--- config.mk ---
export PLATFORM = ihp-sg13g2
export DESIGN_NAME = gate_exerciser
export DESIGN_NICKNAME = d
export VERILOG_FILES = /design/src/rtl/gate_exerciser.sv
export SDC_FILE = /design/constraint.sdc
export NUM_CORES = 1
export LEC_CHECK = 0
export BUFFER_PORTS_ARGS = -buffer_cell sg13g2_buf_4
export CORE_AREA = 20 20 83 86
export CTS_CLUSTER_DIAMETER = 50
export DETAILED_ROUTE_END_ITERATION = 10
export DIE_AREA = 0 0 103 106
export PLACE_DENSITY = 0.61
export SLEW_MARGIN = 20
export SYNTH_ARGS = -nofsm -noshare
export SYNTH_HDL_FRONTEND = slang
export SYNTH_SLANG_ARGS = --single-unit
--- constraint.sdc ---
create_clock -name clk -period 0.9 [get_ports clk]
set_input_delay 0.27 -clock clk [delete_from_list [all_inputs] [get_ports clk]]
set_output_delay 0.27 -clock clk [all_outputs]
set_load 0.005 [all_outputs]
--- src/rtl/gate_exerciser.sv ---
// Stimulus/checker wrapped around a combinational N_IN-input AND gate: sweeps every
// input vector, samples dut_y after a settle time and records per-vector mismatches.
// Optional build macro: GATE_EXERCISER_STOP_ON_FAIL_EN (end the sweep on the first mismatch).
module gate_exerciser #(
  parameter int N_IN          = 2,
  parameter int SETTLE_CYCLES = 4
) (
  input  logic                   clk,
  input  logic                   rst_n,
  input  logic                   start,
  output logic [N_IN-1:0]        stim,
  input  logic                   dut_y,
  output logic                   busy,
  output logic                   done,
  output logic                   pass,
  output logic [(1<<N_IN)-1:0]   fail_mask,
  output logic [N_IN:0]          fail_count
);

  localparam int CW = (SETTLE_CYCLES > 1) ? $clog2(SETTLE_CYCLES) : 1;
  localparam logic [CW-1:0] CNT_LAST = CW'(SETTLE_CYCLES - 1);

  typedef enum logic [1:0] {
    S_IDLE,
    S_SETTLE,
    S_SAMPLE,
    S_DONE
  } state_t;

  state_t                 state_q, state_d;
  logic [CW-1:0]          cnt_q, cnt_d;
  logic [N_IN-1:0]        stim_q, stim_d;
  logic                   busy_q, busy_d;
  logic                   done_q, done_d;
  logic                   pass_q, pass_d;
  logic [(1<<N_IN)-1:0]   mask_q, mask_d;
  logic [N_IN:0]          count_q, count_d;
  logic                   mismatch;

  // Case inequality so an X/Z gate output is recorded as a failure.
  assign mismatch = (dut_y !== (&stim_q));

  always_ff @(posedge clk or negedge rst_n) begin
    if (!rst_n) begin
      state_q <= S_IDLE;
      cnt_q   <= '0;
      stim_q  <= '0;
      busy_q  <= 1'b0;
      done_q  <= 1'b0;
      pass_q  <= 1'b0;
      mask_q  <= '0;
      count_q <= '0;
    end else begin
      state_q <= state_d;
      cnt_q   <= cnt_d;
      stim_q  <= stim_d;
      busy_q  <= busy_d;
      done_q  <= done_d;
      pass_q  <= pass_d;
      mask_q  <= mask_d;
      count_q <= count_d;
    end
  end

  always_comb begin
    state_d = state_q;
    cnt_d   = cnt_q;
    stim_d  = stim_q;
    busy_d  = busy_q;
    done_d  = 1'b0;
    pass_d  = pass_q;
    mask_d  = mask_q;
    count_d = count_q;

    unique case (state_q)
      S_IDLE: begin
        if (start) begin
          mask_d  = '0;
          count_d = '0;
          stim_d  = '0;
          cnt_d   = '0;
          busy_d  = 1'b1;
          state_d = S_SETTLE;
        end
      end

      S_SETTLE: begin
        if (cnt_q == CNT_LAST) begin
          cnt_d   = '0;
          state_d = S_SAMPLE;
        end else begin
          cnt_d = cnt_q + 1'b1;
        end
      end

      S_SAMPLE: begin
        if (mismatch) begin
          mask_d[stim_q] = 1'b1;
          count_d        = count_q + 1'b1;
        end
`ifdef GATE_EXERCISER_STOP_ON_FAIL_EN
        if (mismatch || (&stim_q)) begin
          state_d = S_DONE;
        end else begin
          stim_d  = stim_q + 1'b1;
          cnt_d   = '0;
          state_d = S_SETTLE;
        end
`else
        if (&stim_q) begin
          state_d = S_DONE;
        end else begin
          stim_d  = stim_q + 1'b1;
          cnt_d   = '0;
          state_d = S_SETTLE;
        end
`endif
      end

      S_DONE: begin
        done_d  = 1'b1;
        busy_d  = 1'b0;
        pass_d  = (count_q == '0);
`ifdef GATE_EXERCISER_STOP_ON_FAIL_EN
        // Failing vector stays on stim for readout; a clean sweep parks at 0.
        if (count_q == '0) stim_d = '0;
`else
        stim_d  = '0;
`endif
        state_d = S_IDLE;
      end

      default: state_d = S_IDLE;
    endcase
  end

  assign stim       = stim_q;
  assign busy       = busy_q;
  assign done       = done_q;
  assign pass       = pass_q;
  assign fail_mask  = mask_q;
  assign fail_count = count_q;

endmodule
==> results of run 1 <==
[placed cells by master (no fill, tap or decap)]
master    netlist  layout
nand2_1         7       7
and2_2          1       1
nand3_1         2       2
or3_1           1       1
xnor2_1         2       2
nor2b_1         3       1
a21o_1          6       6
inv_1           7       7
a21oi_1        10      10
dfrbpq_2        0       1
nand3b_1        2       2
a21o_2          1       1
nor3_2          0       2
buf_1           0       8
nand2b_1        1       1
a22oi_1         1       1
a221oi_1        1       1
nor4_1          1       1
o21ai_1         8       8
nand4_1         1       1
nor2_1          6       6
buf_2           3      10
buf_4           0      15
and3_1          1       1
nor2b_2         0       2
dfrbpq_1       16      15
[flip-flops by register name (all words and copies together) (netlist names)]
name,cells
busy,1
fail_mask,4
state_q,2
pass,1
done,1
cnt_q,2
stim,2
fail_count,3
[worst max-delay path: cells and delay by family, from the launching register on]
kind	cells	cell delay, ns
DFF	1	0.19
buffers and inverters	2	0.19
[per-layer routing]
metal | track usage | part of all wire | vias up | wire, um
Metal5 | 0 | 0 | - | 0
Metal4 | 0 | 0 | 0 | 0
Metal3 | 0.0550 | 0.46 | 2 | 1120
Metal2 | 0.0915 | 0.54 | 277 | 1340
Metal1 | - | - | 359 | -
[worst min path at each step]
stage / to / slack [ns] / cells after the start
floorplan: fail_mask[0] / 0.27 / 2
global placement: fail_mask[1] / 0.28 / 2
detailed placement: fail_mask[1] / 0.28 / 2
CTS: fail_mask[2] / 0.27 / 1
global route: fail_mask[2] / 0.26 / 1
finish: fail_mask[2] / 0.28 / 1
[power by group through the flow]
stage,clock network (W),logic [W],registers [W]
2_1_floorplan,0,0.000340,0.00133
3_3_place_gp,0,0.000585,0.00135
3_5_place_dp,0,0.000599,0.00136
4_1_cts,0.000269,0.000604,0.00134
5_1_grt,0.000297,0.000691,0.00137
6_report,0.000259,0.000613,0.00135
[logic make-up after synthesis]
kind of cell | share of synthesized area
and+or+nand+nor | 0.178
DFF | 0.557
xor gates and xnor gates | 0.0206
AOI/OAI and AO/OA | 0.198
buffers and inverters | 0.0464
[timing repair]
action | 4_1_cts | 5_1_grt
hold buffers | 0 | 0
setup buffers | 0 | 1
endpoints found under the setup margin | 0 | 8
resized for setup | 0 | 7
[cell type report]
class	instances	area share
sequential	16	0.444
multi-input combinational	57	0.328
timing repair buffer	28	0.181
clock buffer	5	0.0256
inverter	7	0.0215
[metrics by stage]
stage,instance area (sq um),hold slack [ns],utilization
2_1_floorplan,1410,0.269,-
3_3_place_gp,1690,0.279,0.448
3_5_place_dp,1690,0.281,0.448
4_1_cts,1740,0.275,0.460
5_1_grt,1770,0.262,0.469
6_report,1770,0.279,0.469
==> flow_summary_export.csv, run 1 <==
group,metric,value,unit
floorplan,die_h,106,um
pwr,powerDensity,1250,nW/um^2
critical_path,crit_required,0.63,ns
critical_path,slowest_delay,0.19,ns
floorplan,coreArea,3770,sq um
pwr,ir_drop,0.0110,V
yosys,ys.flop_type,"dfrbpq_1",
cells_and_area,diodes,0,
route,drt-pass1-iter-count,4,
yosys,synthTopCellsByArea,"dfrbpq_1 56%, a21oi_1 6.4%, a21o_1 5.4%",
global_routing,grt_max_degree,9,
sta,slew_headroom,0.941,
sta,finalCritPeriodShare,0.926,
floorplan,die_x,103,um
global_routing,grt_pass1_vias,650,
clocking,cts_tree,"done",
critical_path,path_cells,"buf_2 -> buf_4",
critical_path,crit_end,"stim[0]",
yosys,yosys.cell_types.count,22,
global_routing,grt_usage,0.0353,
hold_path,hold_path.class,"in -> async",
yosys,synth-seq-area-share,0.557,
cells_and_area,stdcell_count,113,
clocking,clk_path_buf_depth,2,
yosys,synth_most_common_cell,"dfrbpq_1",
pwr,total_power,0.00222,W
sta,drv_fanout,0,
critical_path,crit_type,"reg -> out",
critical_path,crit_arrival,0.56,ns
placement,hpwl,1890,um
pwr,p_int,0.00168,W
critical_path,ff2ff_path_depth,5,
critical_path,worstReg2RegEnd,"fail_count[1]",
yosys,ys_warn_count,1,
cells_and_area,synthToLayoutAreaGrowth,25.8,%
global_routing,antenna_found_initial,0,
yosys,synth_fp_nets,87,
route,routed_via_density,5.65,
placement,numPortBuffers,15,
yosys,synth.top_cell.area_share,0.557,
floorplan,io_pins,16,
pwr,p_sw_frac,0.244,
cells_and_area,fill_cells,227,
run,maxCapViolations,0,
sta,timing.fmax,1.20,GHz
placement,dp_slack,0.0363,ns
floorplan,start_util,0.373,
yosys,syn-cell-area,1410,sq um
cells_and_area,multi_input_area,581,sq um
outcome,status,"complete, no violations",
sta,fin_ws,0.0662,ns
sta,fin_crit,0.834,ns
route,wl,2460,um
cells_and_area,ff_latch_area,786,sq um
pwr,netSwitchingPower,0.000543,W
clocking,htree_levels,2,
floorplan,tap_cells,0,
sta,slew_viol_final,0,
critical_path,start_kind,"flip-flop",
sta,setup-tns-final,0,ns
clocking,clock_sinks,16,
sta,rsz0062_at_grt,"false",
sta,skew,0.00586,ns
critical_path,slowest_stage,"dfrbpq_1",
yosys,synthTopCellsByCount,"16 x dfrbpq_1, 10 x a21oi_1, 8 x o21ai_1",
route,drc,0,
clocking,cts_made_buffers,5,
cells_and_area,drive_gt1_frac,0.283,
cells_and_area,nets,119,
yosys,ys_seq_elements,16,
placement,finalWeightedCongestion,0.491,
critical_path,r2r-start,"stim[1]",
route,avgRoutedWirePerCell,21.8,um
critical_path,critPathCaptureType,"primary output",
route,dr_total_vias,638,
yosys,synth_top_area_cell,"dfrbpq_1",
critical_path,critPathMaxFanout,5,
route,antenna_left,0,
floorplan,die-area,10900,sq um
global_routing,grt_pass1_wl,3950,um
pwr,leakage,135,nW
route,drt_iter0_markers,49,
sta,finalHoldViolations,0,
pwr,p_clk_frac,0.117,
global_routing,grt-ovfl-total,0,
pwr,seqPwrFrac,0.608,
clocking,clk_latency,0.18,ns
yosys,synth_cells,83,
clocking,cts_root_buf,"buf_2",
critical_path,r2r_slack,0.08,ns
sta,tightestPinTransition,0.148,ns
clocking,clk_pin_slew,0.05,ns
yosys,syn_area_per_cell,17.0,sq um
floorplan,num_rows,16,
sta,setup_violations,0,
critical_path,cp-startpoint,"stim[0]",
pwr,combinationalPowerShare,0.276,
placement,place_inst,107,
(Power assumes the default switching activity.)
==> run 2, diff against run 1 <==
--- a/config.mk
+++ b/config.mk
@@ -10,6 +10,7 @@
 export CTS_CLUSTER_DIAMETER = 50
 export DETAILED_ROUTE_END_ITERATION = 10
 export DIE_AREA = 0 0 103 106
+export GPL_ROUTABILITY_DRIVEN = 0
 export PLACE_DENSITY = 0.61
 export SLEW_MARGIN = 20
 export SYNTH_ARGS = -nofsm -noshare
==> constraint.sdc (replaced) <==
create_clock -name clk -period 0.8 [get_ports clk]
set_input_delay 0.24 -clock clk [delete_from_list [all_inputs] [get_ports clk]]
set_output_delay 0.24 -clock clk [all_outputs]
set_load 0.005 [all_outputs]
==> run 2 against run 1 <==
Compared with the run above: sequential share of layout area decreased by 2.7 points; sequential power increased by 13%; die area unchanged; global-route usage increased by 0.067 points; design area increased by 8.0%; routed wire length increased by 6.6%; largest power group unchanged.
==> flow_summary_export.csv, run 2 (synthesized netlist as in run 1, its figures left out) <==
group,metric,value,unit
floorplan,num_rows,16,
route,avgRoutedWirePerCell,21.5,um
sta,finalHoldViolations,0,
sta,holdWs,0.258,ns
clocking,clk_pin_slew,0.05,ns
sta,finalCritPeriodShare,0.984,
hold_path,hold_path.class,"in -> async",
critical_path,ff2ff_path_depth,5,
floorplan,die-area,10900,sq um
pwr,ir_drop,0.0331,V
critical_path,crit_required,0.87,ns
route,dr_total_vias,665,
cells_and_area,diodes,0,
critical_path,crit_arrival,0.86,ns
sta,tightestPinTransition,0.133,ns
sta,rsz0062_at_grt,"true",
pwr,leakage,129,nW
clocking,clk_path_buf_depth,2,
route,routed_via_density,5.45,
floorplan,start_util,0.373,
clocking,htree_levels,2,
global_routing,grt_pass1_vias,669,
clocking,cts_root_buf,"buf_2",
pwr,powerDensity,1380,nW/um^2
placement,numPortBuffers,15,
cells_and_area,synthToLayoutAreaGrowth,35.8,%
placement,hpwl,1970,um
cells_and_area,nets,126,
floorplan,die_x,103,um
clocking,clock_sinks,16,
critical_path,critPathCaptureType,"flip-flop",
critical_path,start_kind,"flip-flop",
cells_and_area,fill_cells,216,
critical_path,worstReg2RegEnd,"fail_count[1]",
sta,fin_crit,0.787,ns
run,maxCapViolations,0,
cells_and_area,final_cell_mix,"15 x buf_4, 14 x buf_1, 10 x a21oi_1",
sta,skew,0.00569,ns
global_routing,grt-ovfl-total,0,
sta,slew_headroom,0.947,
route,drt-pass1-iter-count,4,
floorplan,io_pins,16,
route,drt_iter0_markers,22,
outcome,status,"complete, no violations",
floorplan,coreArea,3770,sq um
critical_path,r2r_slack,0.01,ns
clocking,cts_tree,"done",
route,wl,2630,um
placement,dpl_cell_area,1720,sq um
clocking,clk_latency,0.19,ns
sta,drv_fanout,0,
floorplan,die_h,106,um
floorplan,tap_cells,0,
global_routing,grt_max_degree,9,
cells_and_area,largest_reg_flops,4,
global_routing,grt_usage,0.0359,
clocking,cts_made_buffers,5,
sta,setup_violations,0,
critical_path,r2r-start,"stim[1]",
route,antenna_left,0,
sta,slew_viol_final,0,
critical_path,crit_type,"reg -> reg",
global_routing,grt_pass1_wl,4120,um
cells_and_area,drive_gt1_frac,0.344,
clocking,hold_buffers,0,
global_routing,antenna_found_initial,0,
cells_and_area,final_common_cell,"buf_4",
critical_path,cp-startpoint,"stim[1]",
sta,timing.fmax,1.27,GHz
route,drc,0,
sta,setup-tns-final,0,ns
cells_and_area,postLayoutCellArea,1910,sq um
critical_path,critPathMaxFanout,3,
-- run 2: worst max path at each step --
stage	to	cells past startpoint
2_1_floorplan	fail_count[1]	4
3_3_place_gp	fail_count[0]	5
3_5_place_dp	fail_count[0]	5
4_1_cts	stim[1]	2
5_1_grt	fail_count[0]	5
6_report	fail_count[1]	5
-- run 2: repair_timing --
action / in CTS / in global routing
pin swaps: 1 / 3
setup buffers: 1 / 4
gates cloned: 0 / 0
gates resized for setup: 11 / 8
setup endpoints to repair: 11 / 13
-- run 2: final cells by class --
cell class              count  area, sq um  share of cell area
inverters                   7         39.9              0.0209
flip-flops and latches     16          797               0.417
multi-input cells          57          581               0.304
clock buffers               7         59.9              0.0313
repair buffers             35          435               0.228
-- run 2: metrics by stage --
stage / total power [W] / setup slack, ns / cells / utilization
global placement: 0.00219 / -0.00261 / 110 / 0.456
detailed placement: 0.00221 / -0.0216 / 110 / 0.456
CTS: 0.00261 / 0.0110 / 118 / 0.489
finish: 0.00265 / 0.0129 / 122 / 0.507
global route: 0.00281 / -0.0255 / 122 / 0.507
floorplan: 0.00188 / -0.00551 / 83 / -
-- run 2: where the power goes --
part	switching (W)	internal, W
Clock	0.000181	0.000151
Combinational	0.000336	0.000446
Sequential	0.000129	0.00140
-- run 2: worst max-delay path, cell delays in order (launching register included) --
cell and delay, ns:
dfrbpq_2 0.20, and2_2 0.11, xnor2_1 0.10, buf_1 0.10, o21ai_1 0.06, a21o_1 0.10
-- run 2: layer usage --
metal / vias up / GRT usage / routed length (um)
Metal3: 4 / 0.0586 / 1190
Metal1: 378 / - / -
Metal2: 283 / 0.0897 / 1430
Metal4: 0 / 0 / 10
Metal5: - / 0 / 0
==> run 3, diff against run 2 <==
--- a/config.mk
+++ b/config.mk
@@ -12,6 +12,7 @@
 export DIE_AREA = 0 0 103 106
 export GPL_ROUTABILITY_DRIVEN = 0
 export PLACE_DENSITY = 0.61
+export SETUP_SLACK_MARGIN = 0.5
 export SLEW_MARGIN = 20
 export SYNTH_ARGS = -nofsm -noshare
 export SYNTH_HDL_FRONTEND = slang
==> run 3 against run 2 <==
Compared with the run above: the flow now finishes with violations (setup timing); via count rose by 29%; hold slack got worse by 0.053 ns; cell count rose by 20%; clock-buffer cell count rose by 1; die area did not move; sequential share of layout area fell by 9.0 points; critical path depth did not move; combinational power rose by 62%; critical endpoint unchanged.
==> flow_summary_export.csv, run 3 (synthesized netlist as in run 1, its figures left out) <==
group,metric,value,unit
cells_and_area,ff_latch_area,807,sq um
floorplan,die_h,106,um
clocking,clock_sinks,16,
run,maxCapViolations,0,
cells_and_area,drive_gt1_frac,0.452,
clocking,cts_tree,"done",
pwr,leakage,108,nW
sta,slew_viol_final,0,
global_routing,grt_max_degree,9,
placement,dpl_cell_area,1760,sq um
sta,finalCritPeriodShare,1.12,
critical_path,path_cells,"nor2b_2 -> buf_1 -> nand3b_1 -> o21ai_1 -> a21o_1",
critical_path,critPathMaxFanout,4,
outcome,violations,"setup timing",
sta,setup_violations,6,
floorplan,die_x,103,um
global_routing,grt_pass1_vias,800,
clocking,htree_levels,2,
placement,hpwl,1950,um
critical_path,crit_type,"reg -> reg",
sta,finalHoldViolations,0,
clocking,hold_buffers,0,
route,wl,3570,um
global_routing,grt-ovfl-total,0,
floorplan,die-area,10900,sq um
sta,rsz0062_at_grt,"true",
pwr,ir_drop,0.00869,V
clocking,clk_pin_slew,0.06,ns
critical_path,start_kind,"flip-flop",
clocking,clk_latency,0.19,ns
cells_and_area,diodes,0,
sta,slew_headroom,0.938,
floorplan,tap_cells,0,
placement,place_inst,108,
cells_and_area,fin_util,0.655,
clocking,clk_path_buf_depth,2,
hold_path,hold_path.class,"in -> async",
sta,skew,0.00945,ns
cells_and_area,fill_cells,183,
global_routing,grt_usage,0.0443,
floorplan,coreArea,3770,sq um
placement,numPortBuffers,15,
critical_path,crit_required,0.87,ns
clocking,cts_root_buf,"buf_2",
cells_and_area,multi_input_area,630,sq um
critical_path,slowest_delay,0.21,ns
global_routing,grt_pass1_wl,5040,um
route,avgRoutedWirePerCell,24.5,um
cells_and_area,postLayoutCellArea,2470,sq um
pwr,powerDensity,1290,nW/um^2
sta,tightestPinTransition,0.155,ns
sta,drv_fanout,0,
cells_and_area,final_cell_mix,"31 x buf_1, 19 x buf_8, 13 x dfrbpq_2",
route,antenna_left,0,
critical_path,slowest_stage,"dfrbpq_2",
floorplan,io_pins,16,
sta,fin_ws,-0.0933,ns
critical_path,crit_arrival,0.96,ns
floorplan,num_rows,16,
critical_path,critPathCaptureType,"flip-flop",
sta,fin_crit,0.893,ns
outcome,status,"finished, violations left",
cells_and_area,final_common_cell,"buf_1",
cells_and_area,synthToLayoutAreaGrowth,75.5,%
route,dr_total_vias,856,
clocking,cts_made_buffers,5,
floorplan,start_util,0.373,
global_routing,antenna_found_initial,0,
cells_and_area,nets,149,
cells_and_area,largest_reg_flops,4,
route,routed_via_density,5.86,
route,drt_iter0_markers,90,
cells_and_area,stdcell_count,146,
route,drt-pass1-iter-count,5,
route,drc,0,
sta,timing.fmax,1.12,GHz
run 3: cell count changes in the layout (fill, tap and decap cells not counted), moves of 2 or more:
cell and change:
dfrbpq_2 +6, buf_16 +4, buf_8 +15, inv_1 -2, buf_1 +17, inv_4 +3
a21oi_1 -4, buf_4 -12, a21oi_2 +4, dfrbpq_1 -6
run 3: final timing paths:
check,from,endpoint,slack [ns],depth (start not counted)
min in group clk,start,state_q[0],0.26,3
worst min register to register,cnt_q[1],cnt_q[1],0.31,1
worst min-delay path,rst_n,stim[0],0.21,1
worst max-delay path,state_q[1],fail_count[1],-0.09,5
worst max register to register,state_q[1],fail_count[1],-0.09,5
max in group asynchronous,rst_n,fail_count[1],0.50,2
run 3: critical path, delay by kind of cell (launching register included):
| family | cells | cell delay (ns) |
|---|---|---|
| simple gates | 2 | 0.25 |
| flops | 1 | 0.21 |
| compound gates | 2 | 0.20 |
| buf+inv | 1 | 0.11 |
run 3: through the flow:
step	power, W	TNS (ns)	setup WS (ns)	hold slack, ns
4_1_cts	0.00291	0	0.00964	0.202
2_1_floorplan	0.00207	-0.0112	-0.00514	0.269
3_3_place_gp	0.00224	-0.00314	-0.00165	0.279
5_1_grt	0.00336	-0.630	-0.162	0.179
6_report	0.00318	-0.199	-0.0933	0.206
3_5_place_dp	0.00226	-0.0109	-0.00914	0.288
run 3: layout make-up:
cell class,instances,share of cell area
Sequential cell,16,0.327
Timing Repair Buffer,58,0.369
Clock buffer,8,0.0272
Multi-Input combinational cell,57,0.255
Inverter,7,0.0220
run 3: what timing repair did:
item | 4_1_cts | 5_1_grt
setup buffers | 18 | 12
resized for setup | 36 | 18
setup endpoints to repair | 43 | 28
pin swaps | 7 | 6
run 3: per-layer routing:
layer   share of wire  track usage  wire, um
Metal5              0            0         0
Metal4          0.056            0       200
Metal3           0.38       0.0635      1340
Metal2           0.57        0.123      2030
run 3: where the power goes:
part	total, W	internal [W]	switching (W)
registers	0.00155	0.00142	0.000136
logic	0.00127	0.000782	0.000485
clock network	0.000361	0.000166	0.000196
total	0.00318	0.00237	0.000816
